[config.mk]
export PLATFORM = asap7
export DESIGN_NAME = exec_control
export DESIGN_NICKNAME = d
export VERILOG_FILES = /design/src/rtl/exec_control_pkg.sv /design/src/rtl/exec_control_alu.sv /design/src/rtl/exec_control.sv
export SDC_FILE = /design/constraint.sdc
export NUM_CORES = 1
export LEC_CHECK = 0
export ABC_AREA = 0
export BUFFER_PORTS_ARGS = -buffer_cell BUFx2_ASAP7_75t_R
export CAP_MARGIN = 20
export CORE_AREA = 1.5 1.5 19.4 19.6
export CORNER = TC
export CTS_BUF_LIST = BUFx4_ASAP7_75t_R BUFx8_ASAP7_75t_R
export CTS_CLUSTER_SIZE = 8
export DETAILED_ROUTE_END_ITERATION = 10
export DIE_AREA = 0 0 20.9 21.1
export PLACE_DENSITY = 0.64
export SKIP_CTS_REPAIR_TIMING = 1
export SYNTH_ARGS = -nofsm -noshare
export SYNTH_HDL_FRONTEND = slang
export SYNTH_SLANG_ARGS = --single-unit
[constraint.sdc]
# times in ps, capacitances in fF
create_clock -name clk -period 1160 [get_ports clk]
set_input_delay 116 -clock clk [delete_from_list [all_inputs] [get_ports clk]]
set_output_delay 116 -clock clk [all_outputs]
set_load 2 [all_outputs]
[src/rtl/exec_control_pkg.sv]
// cpu_pkg: shared opcode, state and instruction-field definitions for the 16-bit CPU
package cpu_pkg;
  localparam int INSTR_W = 16;
  localparam int OP_HI = 15;
  localparam int OP_LO = 12;
  localparam int RD_HI = 11;
  localparam int RD_LO = 8;
  localparam int RA_HI = 7;
  localparam int RA_LO = 4;
  localparam int RB_HI = 3;
  localparam int RB_LO = 0;
  localparam int IMM_HI = 7;
  localparam int IMM_LO = 0;
  typedef enum logic [3:0] {
    OP_NOP  = 4'h0,
    OP_ADD  = 4'h1,
    OP_SUB  = 4'h2,
    OP_AND  = 4'h3,
    OP_OR   = 4'h4,
    OP_XOR  = 4'h5,
    OP_SHL  = 4'h6,
    OP_SHR  = 4'h7,
    OP_LDI  = 4'h8,
    OP_JMP  = 4'h9,
    OP_BZ   = 4'hA,
    OP_HALT = 4'hF
  } opcode_t;
  typedef enum logic [2:0] {
    S_FETCH     = 3'd0,
    S_DECODE    = 3'd1,
    S_EXECUTE   = 3'd2,
    S_WRITEBACK = 3'd3,
    S_HALTED    = 3'd4
  } state_t;
endpackage

[src/rtl/exec_control_alu.sv]
// alu: combinational 16-bit ALU producing result, carry/borrow and zero
module alu
  import cpu_pkg::*;
(
  input  opcode_t     op,
  input  logic [15:0] a,
  input  logic [15:0] b,
  output logic [15:0] result,
  output logic        c,
  output logic        z
);
  logic [16:0] sum;
  logic [16:0] dif;
  assign sum = {1'b0, a} + {1'b0, b};
  assign dif = {1'b0, a} - {1'b0, b};
  always_comb begin
    result = op == OP_ADD ? sum[15:0] :
             op == OP_SUB ? dif[15:0] :
             op == OP_AND ? a & b :
             op == OP_OR  ? a | b :
             op == OP_XOR ? a ^ b :
             op == OP_SHL ? a << b[3:0] :
             op == OP_SHR ? a >> b[3:0] : 16'h0000;
    c = op == OP_ADD ? sum[16] : op == OP_SUB ? dif[16] : 1'b0;
    z = result == 16'h0000;
  end
endmodule

[src/rtl/exec_control.sv]
// exec_control: multi-cycle fetch/decode/execute/writeback controller with integrated ALU
module exec_control
  import cpu_pkg::*;
#(
  parameter int                ADDR_W   = 16,
  parameter logic [ADDR_W-1:0] RESET_PC = '0
) (
  input  logic              clk,
  input  logic              reset,
  output logic              imem_req,
  output logic [ADDR_W-1:0] imem_addr,
  input  logic              imem_ack,
  input  logic [15:0]       imem_data,
  output logic              rf_en_read,
  output logic [3:0]        rf_ra_addr,
  output logic [3:0]        rf_rb_addr,
  input  logic [15:0]       rf_ra,
  input  logic [15:0]       rf_rb,
  output logic              rf_en_write,
  output logic [3:0]        rf_rd_addr,
  output logic [15:0]       rf_wdata,
  output logic [ADDR_W-1:0] pc,
  output logic              flag_z,
  output logic              flag_c,
  output logic              halted,
  output logic              illegal
);
  state_t               state;
  logic [INSTR_W-1:0]   ir;
  logic [15:0]          result;
  logic [3:0]           opc;
  logic [15:0]          alu_y;
  logic                 alu_c;
  logic                 alu_z;
  logic                 is_alu;
  logic                 is_undef;
  logic [ADDR_W-1:0]    pc_inc;
  assign opc      = ir[OP_HI:OP_LO];
  assign is_alu   = opc inside {[4'h1:4'h7]};
  assign is_undef = opc inside {[4'hB:4'hE]};
  assign pc_inc   = pc + ADDR_W'(1);
  // enables are gated by reset so an in-flight fetch or writeback is dropped at once
  assign imem_req    = state == S_FETCH && !reset;
  assign rf_en_read  = state == S_DECODE && !reset;
  assign rf_en_write = state == S_WRITEBACK && !reset;
  assign imem_addr   = pc;
  assign rf_ra_addr  = ir[RA_HI:RA_LO];
  assign rf_rb_addr  = ir[RB_HI:RB_LO];
  assign rf_rd_addr  = ir[RD_HI:RD_LO];
  assign rf_wdata    = result;
  assign halted      = state == S_HALTED;
  alu u_alu (
    .op    (opcode_t'(opc)),
    .a     (rf_ra),
    .b     (rf_rb),
    .result(alu_y),
    .c     (alu_c),
    .z     (alu_z)
  );
  always_ff @(posedge clk) begin
    if (reset) begin
      state   <= S_FETCH;
      pc      <= RESET_PC;
      ir      <= '0;
      result  <= '0;
      flag_z  <= 1'b0;
      flag_c  <= 1'b0;
      illegal <= 1'b0;
    end else begin
      case (state)
        S_FETCH: if (imem_ack) begin
          ir    <= imem_data;
          state <= S_DECODE;
        end
        S_DECODE: state <= S_EXECUTE;
        S_EXECUTE: begin
          if (is_alu) begin
            result <= alu_y;
            flag_z <= alu_z;
            flag_c <= alu_c;
            state  <= S_WRITEBACK;
          end else if (opc == OP_LDI) begin
            result <= {8'h00, ir[IMM_HI:IMM_LO]};
            state  <= S_WRITEBACK;
          end else if (opc == OP_JMP) begin
            pc    <= ADDR_W'(rf_ra);
            state <= S_FETCH;
          end else if (opc == OP_BZ) begin
            pc    <= rf_ra == 16'h0000 ? ADDR_W'(rf_rb) : pc_inc;
            state <= S_FETCH;
          end else if (opc == OP_HALT) begin
            state <= S_HALTED;
          end else begin
            illegal <= illegal | is_undef;
            pc      <= pc_inc;
            state   <= S_FETCH;
          end
        end
        S_WRITEBACK: begin
          pc    <= pc_inc;
          state <= S_FETCH;
        end
        S_HALTED: state <= S_HALTED;
        default: state <= S_FETCH;
      endcase
    end
  end
endmodule

# ---- Word-level counts from Yosys, hierarchy flattened
# Index checks and enable logic that the tools add are counted.
dict set report word_totals {
  register_bits 54
  in_bits 51
  output_inout_bits 67
  elab_cells 85
}
dict set report op_classes {
  n_addsub 3
  magnitude_cmp 4
  n_eq_ne 19
  shift 2
  n_mux 25
  n_bitwise 9
  n_reduce_logical 16
}
# op count
set op_table {}
lappend op_table {{16-bit two-way mux} 15}
lappend op_table {{16-bit zero test} 2}
lappend op_table {{16-bit case mux with 2 select lines} 1}
lappend op_table {{3-bit two-way mux} 6}
lappend op_table {{16-bit by 16-bit adder with 17-bit output} 1}
lappend op_table {{16-bit by 16-bit subtractor with 17-bit output} 1}
lappend op_table {{16-bit by 1-bit adder with 16-bit output, second input constant} 1}
lappend op_table {{16-bit bitwise AND} 1}
lappend op_table {{4-bit by 3-bit equality test with 1-bit output, second input constant} 4}
lappend op_table {{4-bit equality test, second input constant} 4}
lappend op_table {{16-bit OR} 1}
lappend op_table {{16-bit by 4-bit << shifter with 16-bit output} 1}
lappend op_table {{16-bit by 4-bit >> shifter with 16-bit output} 1}
lappend op_table {{16-bit bitwise XOR} 1}
lappend op_table {{3-bit case mux with 4 select lines} 1}
lappend op_table {{4-bit by 2-bit equality test with 1-bit output, second input constant} 2}
lappend op_table {{3-bit by 2-bit equality test with 1-bit output, second input constant} 2}
lappend op_table {{2-bit inequality test, second input constant} 3}
lappend op_table {{2-bit AND reduction} 3}
lappend op_table {{6-bit AND reduction} 1}
lappend op_table {{1-bit logical AND} 5}
lappend op_table {{1-bit inverter} 5}
lappend op_table {{4-bit by 1-bit equality test with 1-bit output, second input constant} 1}
lappend op_table {{4-bit by 1-bit >= comparator with 1-bit output, second input constant} 1}
lappend op_table {{other kinds (12)} 14}

# ---- Longest topological paths before layout
# Gate-level depths: netlist of run 1.
dict set report logic_depth {
  ltp_word 9
  mapped_depth 16
  ltp_nobuf 15
}

# ---- By module
# From an unflattened synthesis of run 1, not the netlist that was laid out.
dict set report unflattened {
  hier_cells 1082
  area_unflattened_um2 114.905
}
# module n_inst cells_each area_per_inst_um2 seq_area_each_um2
set modules_own_cells {}
lappend modules_own_cells {alu 1 659 65.974 0.000}
lappend modules_own_cells {exec_control 1 423 48.930 15.746}

# ---- Least setup slack after synthesis of run 1
# No wires, ideal clock.
dict set report synth_path {
  kind {in2reg}
  startpoint {input rf_rb[0]}
  endpoint {register flag_z}
  setup_time_ps 19.8
  arrival_time_ps 569.4
  required_time_ps 1140.2
  slack_ps 570.9
  path_stages 16
  n_path_buf 1
  path_cell_list {BUFx2 NAND2x1 INVx1 FAx1 INVx1 FAx1 INVx1 MAJx2 OA211x2 AO32x1 AO221x1 XNOR2x2 AOI221x1 AND5x1 AND5x1 AO31x2}
}
dict set report synth_between {
  elab_chain_cells 9
  elab_cells_between_ends 15
  classes_between {add/sub: 2; shift: 2; mux: 7; bitwise: 3; reduce/logical: 1}
}
# item line_no
set synth_rtl {}
lappend synth_rtl {{start, declared} exec_control.sv:18} ;# input logic [15:0] rf_rb,
lappend synth_rtl {{16-bit by 4-bit >> shifter with 16-bit output} exec_control_alu.sv:23} ;# op == OP_SHR ? a >> b[3:0] : 16'h0000;
lappend synth_rtl {{16-bit two-way mux} exec_control_alu.sv:23}
lappend synth_rtl {{16-bit two-way mux} exec_control_alu.sv:22} ;# op == OP_SHL ? a << b[3:0] :
lappend synth_rtl {{16-bit two-way mux} exec_control_alu.sv:21} ;# op == OP_XOR ? a ^ b :
lappend synth_rtl {{16-bit two-way mux} exec_control_alu.sv:20} ;# op == OP_OR ? a | b :
lappend synth_rtl {{16-bit two-way mux} exec_control_alu.sv:19} ;# op == OP_AND ? a & b :
lappend synth_rtl {{16-bit two-way mux} exec_control_alu.sv:18} ;# op == OP_SUB ? dif[15:0] :
lappend synth_rtl {{16-bit two-way mux (*)} exec_control_alu.sv:17} ;# result = op == OP_ADD ? sum[15:0] :
lappend synth_rtl {{16-bit zero test (*)} exec_control_alu.sv:25} ;# z = result == 16'h0000;
lappend synth_rtl {{end signal, assigned} exec_control.sv:79} ;# flag_z <= alu_z;
lappend synth_rtl {{end, declared} exec_control.sv:23} ;# output logic flag_z,
# Mark *: on every way between the ends. The rest lies on a longest branch, timed or not.
# A chain may end at the register's enable or synchronous reset.

# ---- Final worst setup path of run 1
dict set report layout_path {
  startpoint {register ir[14]}
  endpoint {register flag_z}
}
dict set report layout_between {
  elab_chain_cells 9
  elab_cells_between_ends 19
  classes_between {order compare: 2; eq/ne: 7; mux: 7; reduce/logical: 3}
}
# item line_no
set layout_rtl {}
lappend layout_rtl {{start, declared} exec_control.sv:29} ;# logic [INSTR_W-1:0] ir;
lappend layout_rtl {{start signal, assigned} exec_control.sv:72} ;# ir <= imem_data;
lappend layout_rtl {{4-bit by 3-bit equality test with 1-bit output} exec_control_alu.sv:23}
lappend layout_rtl {{16-bit two-way mux} exec_control_alu.sv:23}
lappend layout_rtl {{16-bit two-way mux} exec_control_alu.sv:22}
lappend layout_rtl {{16-bit two-way mux} exec_control_alu.sv:21}
lappend layout_rtl {{16-bit two-way mux} exec_control_alu.sv:20}
lappend layout_rtl {{16-bit two-way mux} exec_control_alu.sv:19}
lappend layout_rtl {{16-bit two-way mux} exec_control_alu.sv:18}
lappend layout_rtl {{16-bit two-way mux} exec_control_alu.sv:17}
lappend layout_rtl {{16-bit zero test} exec_control_alu.sv:25}
# Several ways; a longest one is shown, not always the timed one.

==> results.txt, run 1 <==
The total power divided by cell area came out at 1720 nW/um^2. For this run, the share of the core covered by cells in the final layout is 35.9%. Clock-pin slew was measured on the worst setup and hold paths at 32 ps. The worst path needs 622 ps of the cycle, external delays included.

The H-tree generated during clock tree synthesis spans 2 levels. The pin count of the biggest net entering global routing came out at 70. The height of the die is 21.1 um.

The sequential-to-total area share from yosys stat came out at 14.3%. The net switching power is 0.0000793 W. Averaged over all synthesized cells, the footprint is 0.107 sq um.

Port buffering added 117 buffers. The chip width came out at 20.9 um. Of the post-synthesis cell area, the dominant cell type holds 14.3%. The number of placement rows came out at 66.

The synthesis warning total came out at 1. The clock latency reported for the late side of the worst-skew pair came out at 63 ps. The share of the clock period used by the worst path is 53.6%. The first detailed-routing pass took 4 iterations. In this run, CTS created clock tree buffers numbering 5. The wire length reported by the detailed router is 3290 um. The most critical setup path has its endpoint at flag_z$_SDFFE_PP0P_. The detailed-routed wire length on M4 came out at 430 um. Leaving out fill and tap cells, the most frequent cell in the layout is BUFx2. STA puts the critical path data required time at 1210 ps. The summed instance area of the synthesized netlist came out at 110 sq um. The worst supply voltage drop on vdd is 0.000644 V.

The number of cells produced by synthesis came out at 1,031. The growth of design area from synthesis to finish is 3.99%. In the final timing run, aggregate negative setup slack is 0 ps. Max-cap violations in this run came to 0. The element type at the critical path start is a flop. In the routed design, unresolved DRC markers number 0. The flow ran to the end, and the final reports show no timing, DRC or antenna violations. By area the synthesized netlist is led by DFFHQNx1, OA211x2, AO21x1.

The number of storage elements in the synthesis netlist is 54. The vias per cell came out at 8.61. The via count of the first global-routing pass is 8,495. Of the total power, registers draw 32.3%.

The distinct cell type count of the synthesized netlist is 45. The highest achievable clock rate is 1.61 GHz. The final worst clock skew came out at 5.44 ps. The clock drives 54 sinks. The average wire per standard cell is 2.81 um. In this run the deepest clock path goes through 2 buffers. STA classifies the critical path endpoint as a flop. The residual overflow from global routing is 0.

In this run the critical register-to-register path is launched from ir[14]$_SDFFE_PP0P_. Leaving out fill and tap cells, the most frequent cells in the layout are BUFx2, INVx1, OA211x2. The core area came out at 319 sq um. The total of fill cells in the finished design is 1,662. Of the total power, the share spent switching nets is 40.3%. The length of routed wiring on M2 came out at 1270 um. Pin placement for this block handled 118 I/O pins. The proportion of register bits with asynchronous set or reset after synthesis is 0%.

At the end of routability-driven placement, the weighted congestion stood at 0.652. The remaining number of nets flagged by the antenna check after routing is 0. The number of nets handed over by synthesis was 1,085.

The maximum fanout along the worst path is 24. Once detailed placement completed, the half-perimeter wirelength came to 2550 um. The most critical setup path has its startpoint at ir[14]$_SDFFE_PP0P_. In the synthesized netlist the dominant register cell turns out to be DFFHQNx1. Clock tree synthesis selected as its root buffer the cell BUFx4. The path class of the tightest hold or removal check is flop to flop. The count of final max-slew check failures is 0.

Measured in cells, the most critical reg-to-reg path has a length of 10. Summed over all instances, the cell type with the most area after synthesis is DFFHQNx1. The sum of M3 wire segment lengths after detailed routing is 1460 um.

The combinational share of power is 52.1%. The fraction of layout cells with a size suffix above 1 came out at 41.2%. For the pin with the worst max-slew slack, the measured transition is 221 ps. Setup repair after global routing left no endpoint under its margin. The signal arrival time at the worst endpoint came out at 672 ps. The worst register-to-register path ends at flag_z$_SDFFE_PP0P_.

The area of the die is 441 sq um. The wire length of the first global-routing pass came out at 4850 um. Across every metal layer, demand over resource in global routing totals 8.53%. After the first detailed-routing iteration, the DRC count stood at 347. Summing over every cut layer, the via total after detailed routing is 10,100. The internal power contribution came out at 0.000118 W. The total count of hold-check failures in the final report is 0. The total of endpoints with negative setup slack in the final report is 0. TritonCTS built the clock tree. The worst-case register-to-register setup slack is 538 ps. The analysis attributes to cell leakage a power of 100 nW. The final net count came out at 1,090. The starting density of the core came out at 34.6%.

The headroom to the max-slew limit came out at 31.0%. The class of the most critical setup path is flop to flop. In this run, the clock network consumes 15.7% of the power. The diode insertion count for antenna repair is 0.
[final cells by class]
class                   count  area (sq um)  area share [%]
flip-flops and latches     54          15.7            13.8
clock buffers               6         0.685           0.599
repair buffers            120          8.79            7.68
inverters                 116          5.12            4.47
multi-input cells         739          80.1            70.0
clock inverters             2         0.204           0.178
well taps                 132          3.85            3.36
[synthesized netlist by cell type, drive strengths merged, types with 3 or more instances]
cell type / n
AO32: 10
AOI211: 17
XOR2: 13
OA211: 111
AO21: 106
AO22: 16
AOI22: 3
NOR2: 37
AOI21: 22
OA33: 4
AND5: 6
OR5: 4
AND3: 34
OA21: 42
AO221: 15
OAI21: 17
BUF: 122
AND4: 16
AND2: 48
INV: 116
DFFHQN: 54
FA: 3
MAJ: 23
XNOR2: 19
OR3: 56
AO211: 5
NAND2: 53
OR2: 24
OR4: 20
OAI22: 3
[critical path, stage by stage, from the launching register on]
cell and delay (ps):
DFFHQNx1 129, INVx1 99, OR3x1 85, OR2x2 44, AND3x1 25, AND4x1 38
AND4x1 34, AND5x1 43, AND5x1 42, AND5x1 44, AO31x2 22
[how the worst min path moves through the flow]
stage                    startpoint              endpoint  slack, ps  depth (start not counted)
3_5_place_dp   illegal$_SDFFE_PP0P_  illegal$_SDFFE_PP0P_         55                          1
4_1_cts        illegal$_SDFFE_PP0P_  illegal$_SDFFE_PP0P_         55                          1
5_1_grt        illegal$_SDFFE_PP0P_  illegal$_SDFFE_PP0P_         56                          1
6_report       illegal$_SDFFE_PP0P_  illegal$_SDFFE_PP0P_         55                          1
2_1_floorplan  illegal$_SDFFE_PP0P_  illegal$_SDFFE_PP0P_         52                          1
3_3_place_gp   illegal$_SDFFE_PP0P_  illegal$_SDFFE_PP0P_         54                          1
[flip-flops by register name, indices dropped and copies added, names as in the netlist]
name       count
imem_addr     16
ir            16
rf_wdata      16
state          3
flag_c         1
flag_z         1
illegal        1
[metrics by stage]
step / cells / cell area (sq um) / worst slack, ps / total power (W) / hold WS, ps
floorplan: 1031 / 110 / 571 / 0.000155 / 51.9
global placement: 1161 / 114 / 500 / 0.000167 / 54.2
detailed placement: 1161 / 114 / 494 / 0.000167 / 55.0
CTS: 1169 / 114 / 553 / 0.000196 / 54.5
global route: 1169 / 114 / 533 / 0.000203 / 56.3
finish: 1169 / 114 / 538 / 0.000197 / 54.5
[routing by layer]
layer / share of wire (%) / up-vias / track usage [%]
M3: 45 / 853 / 15.6
M5: 3.7 / 0 / 2.25
M4: 13 / 85 / 1.79
M2: 39 / 5436 / 22.0
M1: - / 3687 / -
M6: 0 / 0 / 0
M7: 0 / - / 0
[power by group through the flow]
stage	Combinational, W	Clock [W]	Sequential, W
global placement	0.000101	0	0.0000660
floorplan	0.0000912	0	0.0000636
CTS	0.000101	0.0000312	0.0000635
detailed placement	0.000101	0	0.0000660
finish	0.000103	0.0000309	0.0000636
global route	0.000106	0.0000327	0.0000638
[logic make-up (layout without fill, tap and decap cells)]
logic type	Yosys count	after routing	share of synthesized area [%]
AND/OR/NAND/NOR	301	301	24.9
AO/OA/AOI/OAI	380	380	39.8
buffers and inverters	238	244	13.0
XOR/XNOR	32	32	4.69
flip-flops	54	54	14.3
adder cells (fa/ha/maj)	26	26	3.30
Power figures use the tool's default switching activity.
==> run 2, diff against run 1 <==
--- a/config.mk
+++ b/config.mk
@@ -14,7 +14,7 @@
 export CTS_CLUSTER_SIZE = 8
 export DETAILED_ROUTE_END_ITERATION = 10
 export DIE_AREA = 0 0 20.9 21.1
-export PLACE_DENSITY = 0.64
+export PLACE_DENSITY = 0.66
 export SKIP_CTS_REPAIR_TIMING = 1
 export SYNTH_ARGS = -nofsm -noshare
 export SYNTH_HDL_FRONTEND = slang
==> constraint.sdc (replaced) <==
# times in ps, capacitances in fF
create_clock -name clk -period 530 [get_ports clk]
set_input_delay 53 -clock clk [delete_from_list [all_inputs] [get_ports clk]]
set_output_delay 53 -clock clk [all_outputs]
set_load 2 [all_outputs]
==> run 2 against run 1 <==
Net effect: fmax up 29%; clock power up 94%; critical path depth unchanged; cell area up 1.5%; core utilization up 0.55 points; die area unchanged; clock skew down 0.29 ps; sequential share of layout area down 0.21 points; register-to-register slack worse by 490 ps; hold slack worse by 36 ps; sequential power up 110%; highest routed layer is now M6.
==> results.txt, run 2 (synthesis results as in run 1) <==
The clock period minus final worst setup slack is 480 ps. The vias per cell is 8.68. The final net count is 1,109.

The fraction of layout cells with a size suffix above 1 is 42.2%. The remaining number of nets flagged by the antenna check after routing is 0. After detailed routing, the total wire length is 3340 um. The filler cells instantiated in the layout total 1,647.

The headroom to the max-slew limit is 50.6%. The pin slew with the least headroom to its limit is 158 ps. The tree is rooted in a BUFx4. The total count of hold-check failures in the final report is 0.

The share of the clock period used by the worst path came out at 90.7%. Cell internal power was estimated by the tool at 0.000254 W. The flow ran to the end, and the final reports show no timing, DRC or antenna violations. The clock latency reported for the late side of the worst-skew pair is 62 ps. Dividing the detail-routed wire length by the instance count gives 2.81 um. The floorplan has 66 rows. The chip width is 20.9 um. The total CTS buffers came out at 5. The critical path is of the flop to flop type. The growth of design area from synthesis to finish came out at 5.58%. The fraction of power spent switching nets came out at 40.5%. The vias after detailed routing came out at 10,300. The total track usage came out at 8.65%.

Setup repair after global routing left no endpoint under its margin. The initial DRC count is 341. In this run the worst path has a maximum fanout of 18. The HPWL reported at the end of detailed placement came out at 2630 um. Across all hold checks on the routed design, the worst slack comes to 18.4 ps. The share of total power dissipated in the clock network is 14.0%. The highest achievable clock rate came out at 2.08 GHz. The detailed router put a total of 1220 um of wire on M2. The signal arrival time at the worst endpoint is 531 ps. The number of max-cap violations is 0.

The routed design uses 1470 um of M3 wire. The combinational share of power is 54.2%. The core area came out at 319 sq um. Wire segments on M4 add up to 486 um in the final route.

The worst setup path is captured at a flop. The final worst clock skew is 5.14 ps. The diode insertion count for antenna repair came out at 0. After clock tree synthesis, the clock-pin slew on the worst setup and hold paths is 32 ps. The register share of total power is 31.8%. The most common cell after layout, fill and taps aside is BUFx2. The path type of the worst min-delay path is primary input to flop. The library cells used most frequently in the layout, excluding fill and tap cells, are BUFx2, INVx1, OA211x2. The worst setup path is launched from a flop. The iteration count of the initial detailed-routing pass is 4. TritonCTS built the clock tree.

The clock sink count came out at 54. The via count of the first global-routing pass is 8,581. The starting density of the core came out at 34.6%.

The first global-routing pass estimated 4910 um of wire. Pin placement for this block handled 118 I/O pins. Signal routing reaches up to M6. The final weighted congestion in routability-driven placement came out at 0.661. The required time of the critical path is 581 ps. For this run, design rule violations remaining after detail routing come to 0. The summed negative setup slack over all endpoints came out at 0 ps. The H-tree generated during clock tree synthesis spans 2 levels.

The count of final max-slew check failures came out at 0. The leakage power summed over all cells is 103 nW. Port buffering added 117 buffers. The net switching power came out at 0.000173 W.

The total of endpoints with negative setup slack in the final report is 0. The worst supply voltage drop on vdd came out at 0.00154 V. The die covers 441 sq um.

Once layout is done, the placed cells without fillers occupy 116 sq um. The floorplan step set the die height to 21.1 um. After global routing the overflow that remains totals 0.

The total power divided by cell area is 3680 nW/um^2. The worst-case clock buffer depth came out at 2. The post-placement cell area came out at 116 sq um.

The pin count of the biggest net entering global routing came out at 75.
==> run 2: changes by cell type in the layout (fill, tap and decap cells not counted) <==
cell	previous run	this run
BUFx3	3	18
BUFx6f	0	3
BUFx10	0	1
BUFx8	1	0
INVx3	0	1
INVx4	1	0
INVx5	0	1
INVx6	1	0
==> run 2: layout make-up <==
class | count | area (sq um) | share of cell area, %
multi-input combinational | 739 | 80.1 | 68.9
sequential | 54 | 15.7 | 13.5
timing repair buffer | 139 | 10.7 | 9.24
inverter | 116 | 5.12 | 4.40
tap | 132 | 3.85 | 3.31
clock buffer | 5 | 0.510 | 0.439
clock inverter | 2 | 0.175 | 0.151
==> run 2: worst paths after layout <==
| path | from | endpoint | slack (ps) | cells past startpoint |
|---|---|---|---|---|
| max | ir[14]$_SDFFE_PP0P_ | flag_z$_SDFFE_PP0P_ | 50 | 10 |
| min | imem_data[6] | ir[6]$_SDFFE_PP0P_ | 18 | 2 |
| max reg2reg | ir[14]$_SDFFE_PP0P_ | flag_z$_SDFFE_PP0P_ | 50 | 10 |
| min reg2reg | illegal$_SDFFE_PP0P_ | illegal$_SDFFE_PP0P_ | 53 | 1 |
==> run 2: layer usage <==
layer	vias up	GRT usage, %
M1	3724	-
M2	5508	22.2
M3	936	15.7
M4	133	1.82
M5	4	2.47
M6	0	0
M7	-	0
==> run 2: power by group through the flow <==
stage	combinational [W]	sequential (W)	clock, W
3_5_place_dp	0.000229	0.000141	0
2_1_floorplan	0.000199	0.000139	0
6_report	0.000232	0.000136	0.0000600
5_1_grt	0.000240	0.000136	0.0000635
3_3_place_gp	0.000228	0.000141	0
4_1_cts	0.000229	0.000136	0.0000605
==> run 2: critical path, cell delays in order (launching register included) <==
cell	delay, ps
DFFHQNx1	72
INVx1	49
AND2x2	57
OA211x2	52
OAI21x1	13
AND4x1	39
AND4x1	32
AND5x1	44
AND5x1	43
AND5x1	44
AO31x2	22
==> run 2: per-stage QoR <==
stage / power [W] / std cells / setup WS, ps / util, %
after floorplan: 0.000339 / 1031 / 3.85 / -
after global placement: 0.000369 / 1180 / 9.43 / 36.3
after detailed placement: 0.000370 / 1180 / 7.66 / 36.3
after CTS: 0.000426 / 1187 / 52.8 / 36.5
after global routing: 0.000440 / 1187 / 39.2 / 36.5
final: 0.000428 / 1187 / 49.5 / 36.5
==> run 3, diff against run 2 <==
--- a/config.mk
+++ b/config.mk
@@ -14,7 +14,6 @@
 export CTS_CLUSTER_SIZE = 8
 export DETAILED_ROUTE_END_ITERATION = 10
 export DIE_AREA = 0 0 20.9 21.1
-export PLACE_DENSITY = 0.66
 export SKIP_CTS_REPAIR_TIMING = 1
 export SYNTH_ARGS = -nofsm -noshare
 export SYNTH_HDL_FRONTEND = slang
==> run 3 against run 2 <==
Net effect: sequential share of layout area decreased by 0.084 points; flip-flop and latch count unchanged; via count increased by 0.65%; largest power group unchanged; setup slack got worse by 15 ps.
==> results.txt, run 3 (synthesis results as in run 1) <==
The run finished with clean final reports. The iteration count of the initial detailed-routing pass came out at 5. The height of the die came out at 21.1 um.

Power spread over the standard cell area amounts to 3710 nW/um^2. The worst setup slack after placement is 8.03 ps. The starting density of the core came out at 34.6%.

For the final database, setup skew stands at 5.82 ps. The tree is rooted in a BUFx4. For the pin with the worst max-slew slack, the measured transition is 152 ps.

Entering global routing, the biggest net connects 75 pins. The path type of the worst min-delay path is primary input to flop. Global routing consumed, on the M3 layer, 16.8% of the routing resources. The growth of design area from synthesis to finish is 6.24%. Across the VDD grid, the largest voltage drop is 0.00153 V.

At the end of the flow, the number of nets in the layout was 1,115. The total of fill cells in the finished design came out at 1,627. The highest achievable clock rate came out at 2.02 GHz. After legalization and detailed placement, the total HPWL measured 2690 um. The clock period minus final worst setup slack is 495 ps. The library cell used most frequently in the layout, excluding fill and tap cells, is BUFx2.

The worst setup path is launched from a flop. The maximum fanout along the worst path is 18. The highest-delay cell along the critical path is DFFHQNx1.

The M4 layer usage reported by global route is 2.01%. The diode insertion count for antenna repair is 0. Setup repair after global routing left no endpoint under its margin. The headroom to the max-slew limit is 52.6%. The signal arrival time at the worst endpoint is 547 ps. The wire length reported by the detailed router is 3420 um. The least setup slack across all paths after layout came out at 34.6 ps. The count of buffers from port buffering is 117. From left edge to right edge, the die measures 20.9 um. Leaving out fill and tap cells, the most frequent cells in the layout are BUFx2, INVx1, OA211x2.

The signal on the critical path passes through INVx1, AND2x2, OA211x2, OAI21x1, AND4x1, AND4x1, AND5x1, AND5x1, AND5x1, AO31x2. The sequential cells in the finished layout cover a total of 15.7 sq um. The number of max-cap violations came out at 0.

The total count of hold-check failures in the final report was 0. The buffering stage count on the worst path with inverters included is 1. The level count of the clock H-tree came out at 2. The peak-usage layer in the global routing report is M2. The number of primary I/O pins is 118.

The vias per cell came out at 8.69. The summed negative setup slack over all endpoints came out at 0 ps. Summing all placed instances gives a cell area of 116 sq um. The worst-case clock buffer depth is 2. The worst setup path is captured at a flop.

After the first detailed-routing iteration, the DRC count stood at 332. The required time of the critical path came out at 581 ps. The class of the most critical setup path is flop to flop. The vias after detailed routing came out at 10,400. The die covers 441 sq um. The wire length of the first global-routing pass is 4990 um. TritonCTS built the clock tree. The number of placement rows is 66.

The final cell area excluding filler cells is 117 sq um. The largest stage delay on the critical path is 84 ps. The clock net in this run drives a total of 54 sinks. The kind of cell with the highest combined delay on the critical path is simple AND/OR/NAND/NOR gates.

The congestion estimate from routability-driven global placement came to 0.662. Dividing the detail-routed wire length by the instance count gives 2.86 um. The total track usage is 8.85%. The residual overflow from global routing came out at 0. The DRC violation count after routing is 0. The total CTS buffers came out at 5. The M2 global-route usage came out at 22.2%. The fraction of layout cells with a size suffix above 1 came out at 42.6%. The remaining number of nets flagged by the antenna check after routing came out at 0. The clock latency reported for the late side of the worst-skew pair came out at 64 ps. The leakage power summed over all cells came out at 104 nW. After clock tree synthesis, the clock-pin slew on the worst setup and hold paths is 34 ps. The via count of the first global-routing pass is 8,650.

The final critical path takes up 93.5% of the cycle. Summing all multi-input logic gate instances after layout gives 80.1 sq um. The total of endpoints with negative setup slack in the final report came out at 0. The most repeated library cell on the critical path is AND5x1. In this run the standard cell core region covers 319 sq um. The count of final max-slew check failures came out at 0.
run 3: cell types whose count changed in the layout (fill, tap and decap cells not counted), sizes merged:
| cell | delta |
|---|---|
| CKINVDC | +1 |
| BUF | +6 |
run 3: worst register-to-register path, stage by stage, from the launching register on:
cell and delay, ps:
DFFHQNx1 84, INVx1 55, AND2x2 59, OA211x2 52, OAI21x1 13, AND4x1 37, AND4x1 32, AND5x1 43
AND5x1 42, AND5x1 44, AO31x2 22
run 3: path summary, 6_finish.rpt:
kind,startpoint,endpoint,slack (ps),cells after the start
worst max register to register,ir[14]$_SDFFE_PP0P_,flag_z$_SDFFE_PP0P_,35,10
worst max-delay path,ir[14]$_SDFFE_PP0P_,flag_z$_SDFFE_PP0P_,35,10
worst min-delay path,imem_data[10],ir[10]$_SDFFE_PP0P_,15,2
worst min register to register,illegal$_SDFFE_PP0P_,illegal$_SDFFE_PP0P_,54,1
run 3: layout make-up:
type / count / share of cell area, %
clock buffers: 5 / 0.436
multi-input cells: 739 / 68.5
repair buffers: 145 / 9.54
clock inverters: 3 / 0.424
flip-flops and latches: 54 / 13.5
well taps: 132 / 3.29
inverters: 116 / 4.38
run 3: per-layer routing:
layer	vias to the layer above	wire, um
M3	925	1550
M6	0	0
M5	0	116
M7	-	0
M2	5621	1300
M4	87	445
M1	3739	-
run 3: power by group:
group / leakage (nW) / switching (W) / total (W) / internal [W]
clock network: 0.944 / 0.0000445 / 0.0000653 / 0.0000208
logic: 90.8 / 0.000127 / 0.000233 / 0.000106
registers: 12.0 / 0.00000639 / 0.000136 / 0.000130
run 3: through the flow:
stage | hold slack, ps | std cells | total power, W | utilization (%)
finish | 15.2 | 1194 | 0.000434 | 36.7
global placement | 54.1 | 1186 | 0.000371 | 36.4
global route | 12.8 | 1194 | 0.000447 | 36.7
floorplan | 51.9 | 1031 | 0.000339 | -
detailed placement | 55.2 | 1186 | 0.000372 | 36.4
CTS | 14.5 | 1194 | 0.000433 | 36.7
